--- config.mk ---
export PLATFORM = ihp-sg13g2
export DESIGN_NAME = rca_to_sev
export DESIGN_NICKNAME = d
export VERILOG_FILES = /design/src/rtl/rca_to_sev.sv
export SDC_FILE = /design/constraint.sdc
export NUM_CORES = 1
export LEC_CHECK = 0
export ABC_AREA = 1
export BUFFER_PORTS_ARGS = -buffer_cell sg13g2_buf_2
export CAP_MARGIN = 20
export CORE_AREA = 18 18 81 84
export CTS_CLUSTER_DIAMETER = 40
export CTS_CLUSTER_SIZE = 4
export DETAILED_ROUTE_END_ITERATION = 10
export DIE_AREA = 0 0 99 102
export GPL_TIMING_DRIVEN = 0
export PLACE_DENSITY = 0.58
export SLEW_MARGIN = 40
export SYNTH_ARGS = -nofsm -noshare
export SYNTH_HDL_FRONTEND = slang
export SYNTH_SLANG_ARGS = --single-unit
--- constraint.sdc ---
create_clock -name clk -period 1 [get_ports clk]
set_input_delay 0 -clock clk [delete_from_list [all_inputs] [get_ports clk]]
set_output_delay 0 -clock clk [all_outputs]
set_load 0.01 [all_outputs]
--- src/rtl/rca_to_sev.sv ---
// ----------------------------------------------------------------------------
// rca_to_sev
//
// Adds two 4-bit unsigned operands with an explicit ripple-carry chain, splits
// the 5-bit result (0..30) into BCD tens/units digits, registers sum and
// digits, and decodes each registered digit into an active-low seven-segment
// pattern for a two-digit display.
//
// Ports:
//   clk    in   1  rising-edge system clock
//   rst_n  in   1  asynchronous active-low reset
//   a      in   4  unsigned operand A
//   b      in   4  unsigned operand B
//   seg1   out  4  registered BCD tens digit of a+b (0..3)
//   seg2   out  4  registered BCD units digit of a+b (0..9)
//   sum    out  5  registered binary sum a+b, bit 4 = final carry-out
//   hex1   out  7  active-low segments for seg1, {g,f,e,d,c,b,a}
//   hex2   out  7  active-low segments for seg2, {g,f,e,d,c,b,a}
// ----------------------------------------------------------------------------
module rca_to_sev (
    input  logic       clk,
    input  logic       rst_n,
    input  logic [3:0] a,
    input  logic [3:0] b,
    output logic [3:0] seg1,
    output logic [3:0] seg2,
    output logic [4:0] sum,
    output logic [6:0] hex1,
    output logic [6:0] hex2
);

    // ------------------------------------------------------------------------
    // Ripple-carry adder: four chained full adders, carry-in tied low.
    // ------------------------------------------------------------------------
    logic [4:0] w_c;
    logic [3:0] w_s;
    logic [4:0] w_sum;

    assign w_c[0] = 1'b0;

    for (genvar i = 0; i < 4; i++) begin : g_fa
        assign w_s[i]   = a[i] ^ b[i] ^ w_c[i];
        assign w_c[i+1] = (a[i] & b[i]) | (w_c[i] & (a[i] ^ b[i]));
    end

    assign w_sum = {w_c[4], w_s};

    // ------------------------------------------------------------------------
    // Binary to BCD split. The sum never exceeds 30, so a three-threshold
    // compare is enough; the units subtraction always lands in 0..9.
    // ------------------------------------------------------------------------
    logic [3:0] w_tens;
    logic [3:0] w_units;

    always_comb begin
        w_tens  = 4'd0;
        w_units = w_sum[3:0];
        if (w_sum >= 5'd30) begin
            w_tens  = 4'd3;
            w_units = 4'(w_sum - 5'd30);
        end else if (w_sum >= 5'd20) begin
            w_tens  = 4'd2;
            w_units = 4'(w_sum - 5'd20);
        end else if (w_sum >= 5'd10) begin
            w_tens  = 4'd1;
            w_units = 4'(w_sum - 5'd10);
        end
    end

    // ------------------------------------------------------------------------
    // Output registers: load every cycle, no enable.
    // ------------------------------------------------------------------------
    logic [4:0] r_sum;
    logic [3:0] r_seg1;
    logic [3:0] r_seg2;

    always_ff @(posedge clk or negedge rst_n) begin
        if (!rst_n) begin
            r_sum  <= 5'd0;
            r_seg1 <= 4'd0;
            r_seg2 <= 4'd0;
        end else begin
            r_sum  <= w_sum;
            r_seg1 <= w_tens;
            r_seg2 <= w_units;
        end
    end

    // ------------------------------------------------------------------------
    // Seven-segment decode, active low, {g,f,e,d,c,b,a}. Codes 10..15 cannot
    // occur but decode to blank so the outputs are always fully defined.
    // ------------------------------------------------------------------------
    function automatic logic [6:0] seg7_decode(input logic [3:0] digit);
        logic [6:0] pat;
        pat = 7'b1111111;
        case (digit)
            4'd0:    pat = 7'b1000000;
            4'd1:    pat = 7'b1111001;
            4'd2:    pat = 7'b0100100;
            4'd3:    pat = 7'b0110000;
            4'd4:    pat = 7'b0011001;
            4'd5:    pat = 7'b0010010;
            4'd6:    pat = 7'b0000010;
            4'd7:    pat = 7'b1111000;
            4'd8:    pat = 7'b0000000;
            4'd9:    pat = 7'b0010000;
            default: pat = 7'b1111111;
        endcase
        return pat;
    endfunction

    logic [6:0] w_hex1;
    logic [6:0] w_hex2;

    always_comb begin
        w_hex1 = seg7_decode(r_seg1);
        w_hex2 = seg7_decode(r_seg2);
    end

    assign sum  = r_sum;
    assign seg1 = r_seg1;
    assign seg2 = r_seg2;
    assign hex1 = w_hex1;
    assign hex2 = w_hex2;

endmodule

# After elaboration in Yosys (flattened, before gate mapping)
# Memory sizes are Yosys's and may differ from the RTL's.
# Cells that the tools add are included.
# totals
elab_cells	34
n_memories	2
mem_bits_ro	224
inputBits	10
ff_bits	13
output_inout_bits	27
# op_classes
bitwise	17
magnitude_cmp	3
add_sub_neg	3
muxes	6
# mem_list
memory	depth	word_bits	rd	rd_clocked_by_memory_dff	wr	line	rtl
(no name shown)	16	7	1	0	0	96	case (digit)
(no name shown)	16	7	1	0	0	96	
# op_table
op	count
$mux W4	4
$ge A5 B5 Y1 const B	2
$sub A4 B4 Y4 const B	2
$and A1 B1 Y1	7
$xor A1 B1 Y1	7
$ge A5 B4 Y1 const B	1
$sub A4 B3 Y4 const B	1
$or A1 B1 Y1	3
$mux W2	1
$mux W1	1

# Depth between registers and ports, before layout
# Gate-level depths: netlist of run 1.
# logic_depth
ltp_word	11
depth_mapped	11
ltp_nobuf	11

# Worst setup path after synthesis of run 1
# Ideal clock, no wire load.
# synth_path
path_kind	input port to flip-flop
from	input port b[0]
to	register r_seg2[2], in the netlist seg2[2]
arrival_time_ps	701
setup_slack_ps	174
setup_time_ps	125
required_time_ps	875
cell_stages	9
n_path_buf	0
cell_sequence	nand2_2 -> o21ai_1 -> xor2_1 -> inv_2 -> nand2_2 -> nand2_2 -> nand2_2 -> nand2_1 -> xnor2_1
# synth_between
word_cells_on_any_way	20
cone_classes	3 x add/sub; 3 x order compare; 3 x mux; 11 x bitwise
# synth_lines
element	line	rtl
from (decl)	24	input logic [3:0] b,
$and A1 B1 Y1 (*) (2 in a row)	43	assign w_c[i+1] = (a[i] & b[i]) | (w_c[i] & (a[i] ^ b[i]));
$or A1 B1 Y1 (*)	43	
$xor A1 B1 Y1 (*)	42	assign w_s[i] = a[i] ^ b[i] ^ w_c[i];
named net w_s[2]	36	logic [3:0] w_s;
$sub A4 B4 Y4 or $ge A5 B4 Y1 (tied branches)	66, 64	
$mux W4	64	end else if (w_sum >= 5'd10) begin
$mux W4	61	end else if (w_sum >= 5'd20) begin
$mux W4 (*)	58	if (w_sum >= 5'd30) begin
named net w_units[2]	53	logic [3:0] w_units;
to (signal assigned)	85	r_seg2 <= w_units;
to (decl)	75	logic [3:0] r_seg2;
# The timed path passes the listed nets; every way through them passes the cells marked *.

# Worst setup path in the final report of run 1
# layout_path
from	register r_seg2[1], in the netlist seg2[1]
to	output port hex2[3]
# layout_between
elab_chain_cells	1
# layout_lines
element	line	rtl
$mem_v2 Z16 W7	n/a	
to (decl)	29	output logic [6:0] hex2
# No other way between the ends.

==> results of run 1 <==
-- per-layer routing --
metal / vias to the layer above / track usage [%]
Metal4: 0 / 0
Metal1: 350 / -
Metal5: - / 0
Metal3: 12 / 4.98
Metal2: 250 / 8.46
-- kinds of logic after synthesis --
kind of cell | Yosys count | share of synthesized area (%)
xor+xnor | 7 | 8.81
flops | 10 | 42.5
buf+inv | 20 | 10.5
other cells | 1 | 0.629
simple gates | 37 | 26.7
compound gates | 13 | 10.8
-- how the worst max path moves through the flow --
stage | from | end | slack (ns) | cells past startpoint
final | seg2[1] | hex2[3] | 0.16 | 6
after global routing | b[0] | seg2[1] | 0.009 | 11
after CTS | seg2[2] | hex2[3] | 0.11 | 6
after detailed placement | b[0] | seg2[2] | -0.002 | 10
after global placement | b[0] | seg2[2] | 0.01 | 10
after floorplan | b[0] | seg2[2] | 0.17 | 9
-- flip-flops by register name, summed over array words and instances, names as in the netlist --
signal / count
seg2: 4
sum: 4
seg1: 2
-- power breakdown --
part,switching [mW],internal (mW),total [mW]
sequential,0.0405,0.631,0.671
clock,0.0682,0.0593,0.128
combinational,0.304,0.243,0.547
total,0.413,0.934,1.35
-- per-stage QoR --
step	hold WS [ns]	power, mW	worst slack (ns)	cells
detailed placement	0.158	1.23	-0.00150	124
CTS	0.000471	1.36	0.114	128
floorplan	0.0732	0.961	0.174	90
global placement	0.158	1.21	0.00976	123
finish	0.0218	1.35	0.158	129
global route	0.0196	1.44	0.00943	129
-- final cells by class --
| type | instances | area (um2) | share of cell area, % |
|---|---|---|---|
| inverters | 14 | 78.0 | 5.06 |
| multi-input cells | 57 | 541 | 35.1 |
| flip-flops and latches | 10 | 490 | 31.8 |
| plain buffers | 6 | 43.5 | 2.83 |
| repair buffers | 36 | 339 | 22.0 |
| clock buffers | 3 | 27.2 | 1.77 |
| tie cells | 3 | 21.8 | 1.41 |
-- cells in the final DEF (no fill, tap or decap) --
cell type       n
nor2_2          1
a22oi_1         1
a21oi_2         2
nand2_1        19
nand2_2         8
buf_1           7
inv_2           1
xor2_1          6
a21oi_1         2
nand3_1         3
tielo           3
inv_1          13
dfrbpq_1       10
xnor2_1         1
dlygate4sd3_1   2
o21ai_1         8
buf_2          36
nand2b_1        1
nor2_1          5
-- what timing repair did --
item,CTS,global route
endpoints found under the hold margin,1,1
hold buffers,1,1
gates resized for setup,0,1
setup buffers,0,0
endpoints found under the setup margin,0,1
==> impl_metrics.py, run 1 <==
metrics = {
    "clock_tree": {
        "cts.clk_slew.worst_paths_ns": 0.05,
        "cts_tree": "built",
        "clock-sinks": 10,
        "clock_path_buffers": 2,
        "h-tree-depth": 1,
        "cts_buffers": 3,
        "cts-root-buf": "buf_2",
    },
    "power_and_ir_drop": {
        "p_leak_nw": 162,
        "ir_worst_vdd_v": 0.00640,
        "power_density_nw_per_um2": 874,
    },
    "detailed_routing": {
        "top_layer_used": "Metal4",
        "ant_nets": 0,
        "routed_via_density": 4.74,
        "drt-metal2-wl_um": 1180,
        "wl_um": 2300,
        "drc_errors": 0,
        "wl_metal4_um": 38,
        "dr.pass1.iters": 4,
        "via_count": 612,
        "metal3WireLength_um": 1080,
        "detailedRoute.firstIterationViolations": 25,
        "post_drt_wl_per_cell_um": 17.8,
    },
    "sta": {
        "slew_headroom_pct": 91.4,
        "period_needed_ns": 0.842,
        "slew_violations": 0,
        "finalCritPeriodShare_pct": 84.2,
        "rsz0062_at_grt": "no",
        "fmax_ghz": 1.19,
        "drv_fanout": 0,
        "worst_pin_slew_ns": 0.216,
        "hold_viol_final": 0,
        "setup-violations-final": 0,
        "totalNegativeSetupSlack_ns": 0,
    },
    "global_routing": {
        "grt_pass1_vias": 637,
        "grt_use_total_pct": 3.27,
        "grt_overflow": 0,
        "grt_pass1_wl_um": 3730,
        "grt_start_max_net_pins": 9,
        "antenna_found_initial": 0,
    },
    "place": {
        "placed_area_um2": 1480,
        "place_congestion": 0.473,
        "dp_hpwl_um": 2040,
        "placement.io_buffers": 33,
    },
    "flow_run": {
        "maxCapViolCount": 0,
    },
    "setup_path": {
        "crit_required_ns": 1.00,
        "slowest_stage": "dfrbpq_1",
        "worstSetupPathType": "reg -> out",
        "crit_path_end_kind": "output port",
        "crit_chain": "inv_1 > o21ai_1 > a21oi_1 > nand2_1 > nand2_1 > buf_2",
        "path_max_fanout": 5,
        "crit_top_cell": "nand2_1",
        "cp_num_buf_inv": 2,
        "crit_path_max_incr_delay_ns": 0.24,
        "cp_top_family": "flip-flops",
        "crit_arrival_ns": 0.84,
        "crit_path_start_kind": "register",
    },
    "die": {
        "pin_count": 37,
        "initial_core_util_pct": 28.8,
        "dieArea_um2": 10100,
        "die_y_um": 102,
        "coreArea_um2": 4010,
        "die_w_um": 99,
        "tapCellCount": 0,
        "rows": 17,
    },
    "logic_synthesis": {
        "yosysTopAreaCell": "dfrbpq_1",
        "yosys-top-cells-area": "dfrbpq_1, nand2_1, nand2_2, xor2_1, o21ai_1",
        "synth.most_common_cell": "nand2_1",
        "synth.distinct_cells": 17,
        "synth.cell_area_um2": 1150,
        "avgSynthCellArea_um2": 13.1,
        "ys_ff_latch": 10,
        "synth_warnings": 1,
        "yosysSeqAreaShare_pct": 42.5,
        "synthFlopType": "dfrbpq_1",
        "synth.top_cell.area_share_pct": 42.5,
        "synth_common_cells": "nand2_1, inv_1, dfrbpq_1",
        "synthCells": 88,
    },
    "finish": {
        "final.fill_count": 265,
        "insertedDiodeCount": 0,
        "post_route_cells_drive_above_1_share_pct": 37.2,
        "fin_util_pct": 38.4,
        "num-nets-final": 141,
        "area_delta_synth_final_pct": 33.5,
        "final_area_um2": 1540,
    },
    "status": {
        "status": "finished clean",
    },
    "worst_hold_path": {
        "hold_class": "in -> async",
    },
}
Note: power is estimated with default switching activity, not from simulation.
==> run 2, diff against run 1 <==
==> constraint.sdc (replaced) <==
create_clock -name clk -period 0.8 [get_ports clk]
set_input_delay 0 -clock clk [delete_from_list [all_inputs] [get_ports clk]]
set_output_delay 0 -clock clk [all_outputs]
set_load 0.01 [all_outputs]
==> impl_metrics.py, run 2 (synthesis results as in run 1) <==
metrics = {
    "status": {
        "status": "finished with violations",
        "failed_checks": "setup timing",
    },
    "sta": {
        "worst_pin_slew_ns": 0.203,
        "setup-violations-final": 2,
        "whs_ns": 0.0254,
        "hold_viol_final": 0,
        "rsz0062_at_grt": "yes",
        "totalNegativeSetupSlack_ns": -0.0380,
        "slew_violations": 0,
        "worst_slack_ns": -0.0316,
        "drv_fanout": 0,
        "period_needed_ns": 0.832,
        "finalCritPeriodShare_pct": 104,
        "fmax_ghz": 1.20,
        "slew_headroom_pct": 91.9,
    },
    "worst_hold_path": {
        "hold_class": "in -> async",
    },
    "place": {
        "post-place-ws_ns": -0.205,
        "placed_area_um2": 1480,
        "dp_cells": 124,
        "dp_hpwl_um": 2070,
        "place_congestion": 0.473,
        "placement.io_buffers": 33,
    },
    "detailed_routing": {
        "post_drt_wl_per_cell_um": 18.5,
        "dr.pass1.iters": 4,
        "wl_metal4_um": 39,
        "detailedRoute.firstIterationViolations": 32,
        "wl_um": 2660,
        "drt-metal2-wl_um": 1490,
        "routed_via_density": 4.75,
        "metal3WireLength_um": 1130,
        "drc_errors": 0,
        "ant_nets": 0,
        "via_count": 684,
    },
    "clock_tree": {
        "cts_tree": "built",
        "clock_path_buffers": 2,
        "cts-root-buf": "buf_2",
        "cts.clk_slew.worst_paths_ns": 0.05,
        "clock-sinks": 10,
        "cts_buffers": 3,
        "h-tree-depth": 1,
    },
    "power_and_ir_drop": {
        "p_leak_nw": 147,
        "ir_worst_vdd_v": 0.0205,
        "power_mw": 1.81,
        "power_density_nw_per_um2": 1030,
    },
    "setup_path": {
        "crit_required_ns": 0.80,
        "crit_arrival_ns": 0.83,
        "slowest_stage": "dfrbpq_2",
        "cp_top_family": "buffers and inverters",
        "crit_path_start_kind": "register",
        "critPathLaunch": "seg2[2]",
        "worstSetupPathType": "reg -> out",
        "crit_chain": "o21ai_1 > buf_2 > o21ai_1 > buf_2",
        "crit_path_max_incr_delay_ns": 0.21,
        "cp_num_buf_inv": 2,
        "crit_path_end_kind": "output port",
        "path_max_fanout": 5,
        "crit_cells": 4,
    },
    "finish": {
        "post_route_cells_drive_above_1_share_pct": 45.8,
        "final.fill_count": 278,
        "fin_util_pct": 44.0,
        "final_cell_mix": "buf_2, buf_1, nand2_2",
        "layout_commonest_cell": "buf_2",
        "insertedDiodeCount": 0,
        "area_delta_synth_final_pct": 53.0,
        "num-nets-final": 156,
        "instances_no_fill": 144,
        "final_area_um2": 1770,
    },
    "die": {
        "pin_count": 37,
        "die_w_um": 99,
        "initial_core_util_pct": 28.8,
        "tapCellCount": 0,
        "die_y_um": 102,
        "coreArea_um2": 4010,
        "dieArea_um2": 10100,
        "rows": 17,
    },
    "global_routing": {
        "antenna_found_initial": 0,
        "grt_use_total_pct": 3.30,
        "grt_pass1_wl_um": 3770,
        "grt_pass1_vias": 644,
        "grt_start_max_net_pins": 9,
        "grt_overflow": 0,
    },
    "flow_run": {
        "maxCapViolCount": 0,
    },
}
-- run 2: worst paths after layout --
path | to | slack (ns)
worst max-delay path | hex2[6] | -0.03
worst min-delay path | sum[4] | 0.03
max in group asynchronous | sum[1] | 0.51
min in group clk | sum[4] | 0.12
-- run 2: what timing repair did --
| item | CTS | global route |
|---|---|---|
| setup endpoints to repair | 7 | 11 |
| setup buffers | 4 | 11 |
| hold endpoints to repair | 0 | 1 |
| resized for setup | 7 | 15 |
| hold buffers | 0 | 2 |
| pin swaps | 4 | 11 |
-- run 2: cell type report --
| cell class | count | area [um2] | area share [%] |
|---|---|---|---|
| clock buffer | 3 | 27.2 | 1.54 |
| buffer | 6 | 43.5 | 2.47 |
| tie | 3 | 21.8 | 1.23 |
| sequential | 10 | 495 | 28.1 |
| inverter | 14 | 90.7 | 5.14 |
| multi-input combinational | 57 | 570 | 32.3 |
| timing repair buffer | 51 | 517 | 29.3 |
-- run 2: per-layer routing --
metal | global-route usage (%) | part of all wire [%] | vias up
Metal5 | 0 | 0 | -
Metal1 | - | - | 383
Metal2 | 8.79 | 56 | 289
Metal4 | 0 | 1.5 | 0
Metal3 | 4.79 | 43 | 12
-- run 2: where the power goes --
group	total [mW]	switching (mW)	internal, mW
sequential	0.847	0.0498	0.797
clock	0.157	0.0832	0.0741
combinational	0.807	0.436	0.372
==> run 3, diff against run 2 <==
--- a/config.mk
+++ b/config.mk
@@ -15,6 +15,7 @@
 export DIE_AREA = 0 0 99 102
 export GPL_TIMING_DRIVEN = 0
 export PLACE_DENSITY = 0.58
+export SETUP_SLACK_MARGIN = 0.3
 export SLEW_MARGIN = 40
 export SYNTH_ARGS = -nofsm -noshare
 export SYNTH_HDL_FRONTEND = slang
==> impl_metrics.py, run 3 (synthesis results as in run 1) <==
metrics = {
    "status": {
        "status": "finished with violations",
        "failed_checks": "hold timing",
    },
    "setup_path": {
        "crit_top_cell": "nand2_1",
        "crit_path_max_incr_delay_ns": 0.24,
        "crit_required_ns": 0.80,
        "crit_path_start_kind": "register",
        "crit_end": "hex2[3]",
        "critPathLaunch": "seg2[1]",
        "crit_path_end_kind": "output port",
        "crit_arrival_ns": 0.79,
        "worstSetupPathType": "reg -> out",
        "path_max_fanout": 5,
        "slowest_stage": "dfrbpq_2",
        "crit_chain": "inv_4 > o21ai_1 > a21oi_1 > nand2_1 > nand2_1 > buf_2",
    },
    "flow_run": {
        "maxCapViolCount": 0,
    },
    "clock_tree": {
        "hold_buffers": 1,
        "clock-sinks": 10,
        "h-tree-depth": 1,
        "clock_path_buffers": 2,
        "cts_buffers": 3,
        "cts.clk_slew.worst_paths_ns": 0.05,
        "cts_tree": "built",
        "cts-root-buf": "buf_2",
    },
    "power_and_ir_drop": {
        "intPower_mw": 1.37,
        "comb_power_share_pct": 47.8,
        "power.switching_mw": 0.628,
        "swShare_pct": 31.4,
        "p_leak_nw": 141,
        "seq_power_share_pct": 43.3,
        "ir_worst_vdd_v": 0.00578,
        "power_density_nw_per_um2": 1040,
        "p_clk_share_pct": 8.9,
    },
    "sta": {
        "whs_ns": -0.0125,
        "worst_pin_slew_ns": 0.205,
        "slew_violations": 0,
        "hold_viol_final": 1,
        "finalCritPeriodShare_pct": 98.2,
        "setup-violations-final": 0,
        "worst_slack_ns": 0.0142,
        "fmax_ghz": 1.27,
        "period_needed_ns": 0.786,
        "totalNegativeSetupSlack_ns": 0,
        "rsz0062_at_grt": "yes",
        "drv_fanout": 0,
        "slew_headroom_pct": 91.8,
    },
    "finish": {
        "layout_commonest_cell": "buf_2",
        "final_area_um2": 1930,
        "insertedDiodeCount": 0,
        "area_delta_synth_final_pct": 67.5,
        "fin_util_pct": 48.2,
        "post_route_cells_drive_above_1_share_pct": 53.9,
        "num-nets-final": 165,
        "final_cell_mix": "buf_2, buf_1, nand2_2",
    },
    "global_routing": {
        "antenna_found_initial": 0,
        "grt_pass1_vias": 743,
        "grt_pass1_wl_um": 4330,
        "grt_start_max_net_pins": 9,
        "grt_overflow": 0,
        "grt_use_total_pct": 3.75,
    },
    "detailed_routing": {
        "routed_via_density": 4.71,
        "dr.pass1.iters": 4,
        "wl_um": 2880,
        "post_drt_wl_per_cell_um": 18.7,
        "via_count": 726,
        "ant_nets": 0,
        "detailedRoute.firstIterationViolations": 23,
        "drc_errors": 0,
    },
    "place": {
        "dp_hpwl_um": 2090,
        "placement.io_buffers": 33,
        "placed_area_um2": 1490,
        "place_congestion": 0.479,
        "post-place-ws_ns": -0.216,
    },
    "die": {
        "die_y_um": 102,
        "rows": 17,
        "coreArea_um2": 4010,
        "tapCellCount": 0,
        "initial_core_util_pct": 28.8,
        "dieArea_um2": 10100,
        "die_w_um": 99,
        "pin_count": 37,
    },
    "worst_hold_path": {
        "hold_class": "in -> reg",
    },
}
-- run 3: cell types whose count changed in the layout (fill, tap and decap cells not counted), moves of 3 or more --
cell	change
nand2_1	-3
buf_1	+4
nor2_1	-3
nor2_2	+3
nand2_2	+3
buf_2	+5
-- run 3: what timing repair did --
item	4_1_cts	5_1_grt
hold endpoints to repair	1	1
pin swaps	16	19
setup buffers	18	7
endpoints found under the setup margin	21	26
gates resized for setup	21	18
-- run 3: metal layers --
metal,share of wire [%],track usage (%),wire length (um),up-vias
Metal2,56,10.4,1620,316
Metal5,0,0,0,-
Metal4,1.9,0,55,0
Metal3,42,5.13,1200,9
Metal1,-,-,-,401
-- run 3: worst min path at each step --
stage	start	to	slack, ns	cells after the start
2_1_floorplan	b[0]	seg2[0]	0.07	1
3_3_place_gp	b[0]	seg2[0]	0.16	2
3_5_place_dp	b[0]	seg2[0]	0.16	2
4_1_cts	a[0]	seg2[0]	-0.02	2
5_1_grt	a[0]	seg2[0]	-0.02	2
6_report	a[0]	seg2[0]	-0.01	2
-- run 3: power by group through the flow --
stage | registers [mW] | clock network, mW | logic, mW
after floorplan | 0.868 | 0 | 0.350
after global placement | 0.852 | 0 | 0.681
after detailed placement | 0.858 | 0 | 0.693
after CTS | 0.851 | 0.185 | 0.833
after global routing | 0.872 | 0.202 | 1.05
final | 0.867 | 0.178 | 0.956
-- run 3: cell type report --
class                           count  area [um2]
Fill cell                         257        2080
Timing Repair Buffer               60         637
Multi-Input combinational cell     57         597
Sequential cell                    10         499
Inverter                           14        99.8
Buffer                              6        43.5
Clock buffer                        4        34.5
Tie cell                            3        21.8
-- run 3: critical path, delay by kind of cell, from the launching register on --
family | cells | cell delay, ns
AO/OA/AOI/OAI | 2 | 0.18
AND/OR/NAND/NOR | 2 | 0.09
flip-flops | 1 | 0.24
buffers and inverters | 2 | 0.14
-- run 3: metrics by stage --
stage / power (mW) / hold WS, ns / cells
after floorplan: 1.22 / 0.0732 / 90
after global placement: 1.53 / 0.163 / 123
after detailed placement: 1.55 / 0.159 / 124
after CTS: 1.87 / -0.0204 / 147
after global routing: 2.13 / -0.0234 / 154
final: 2.00 / -0.0125 / 154
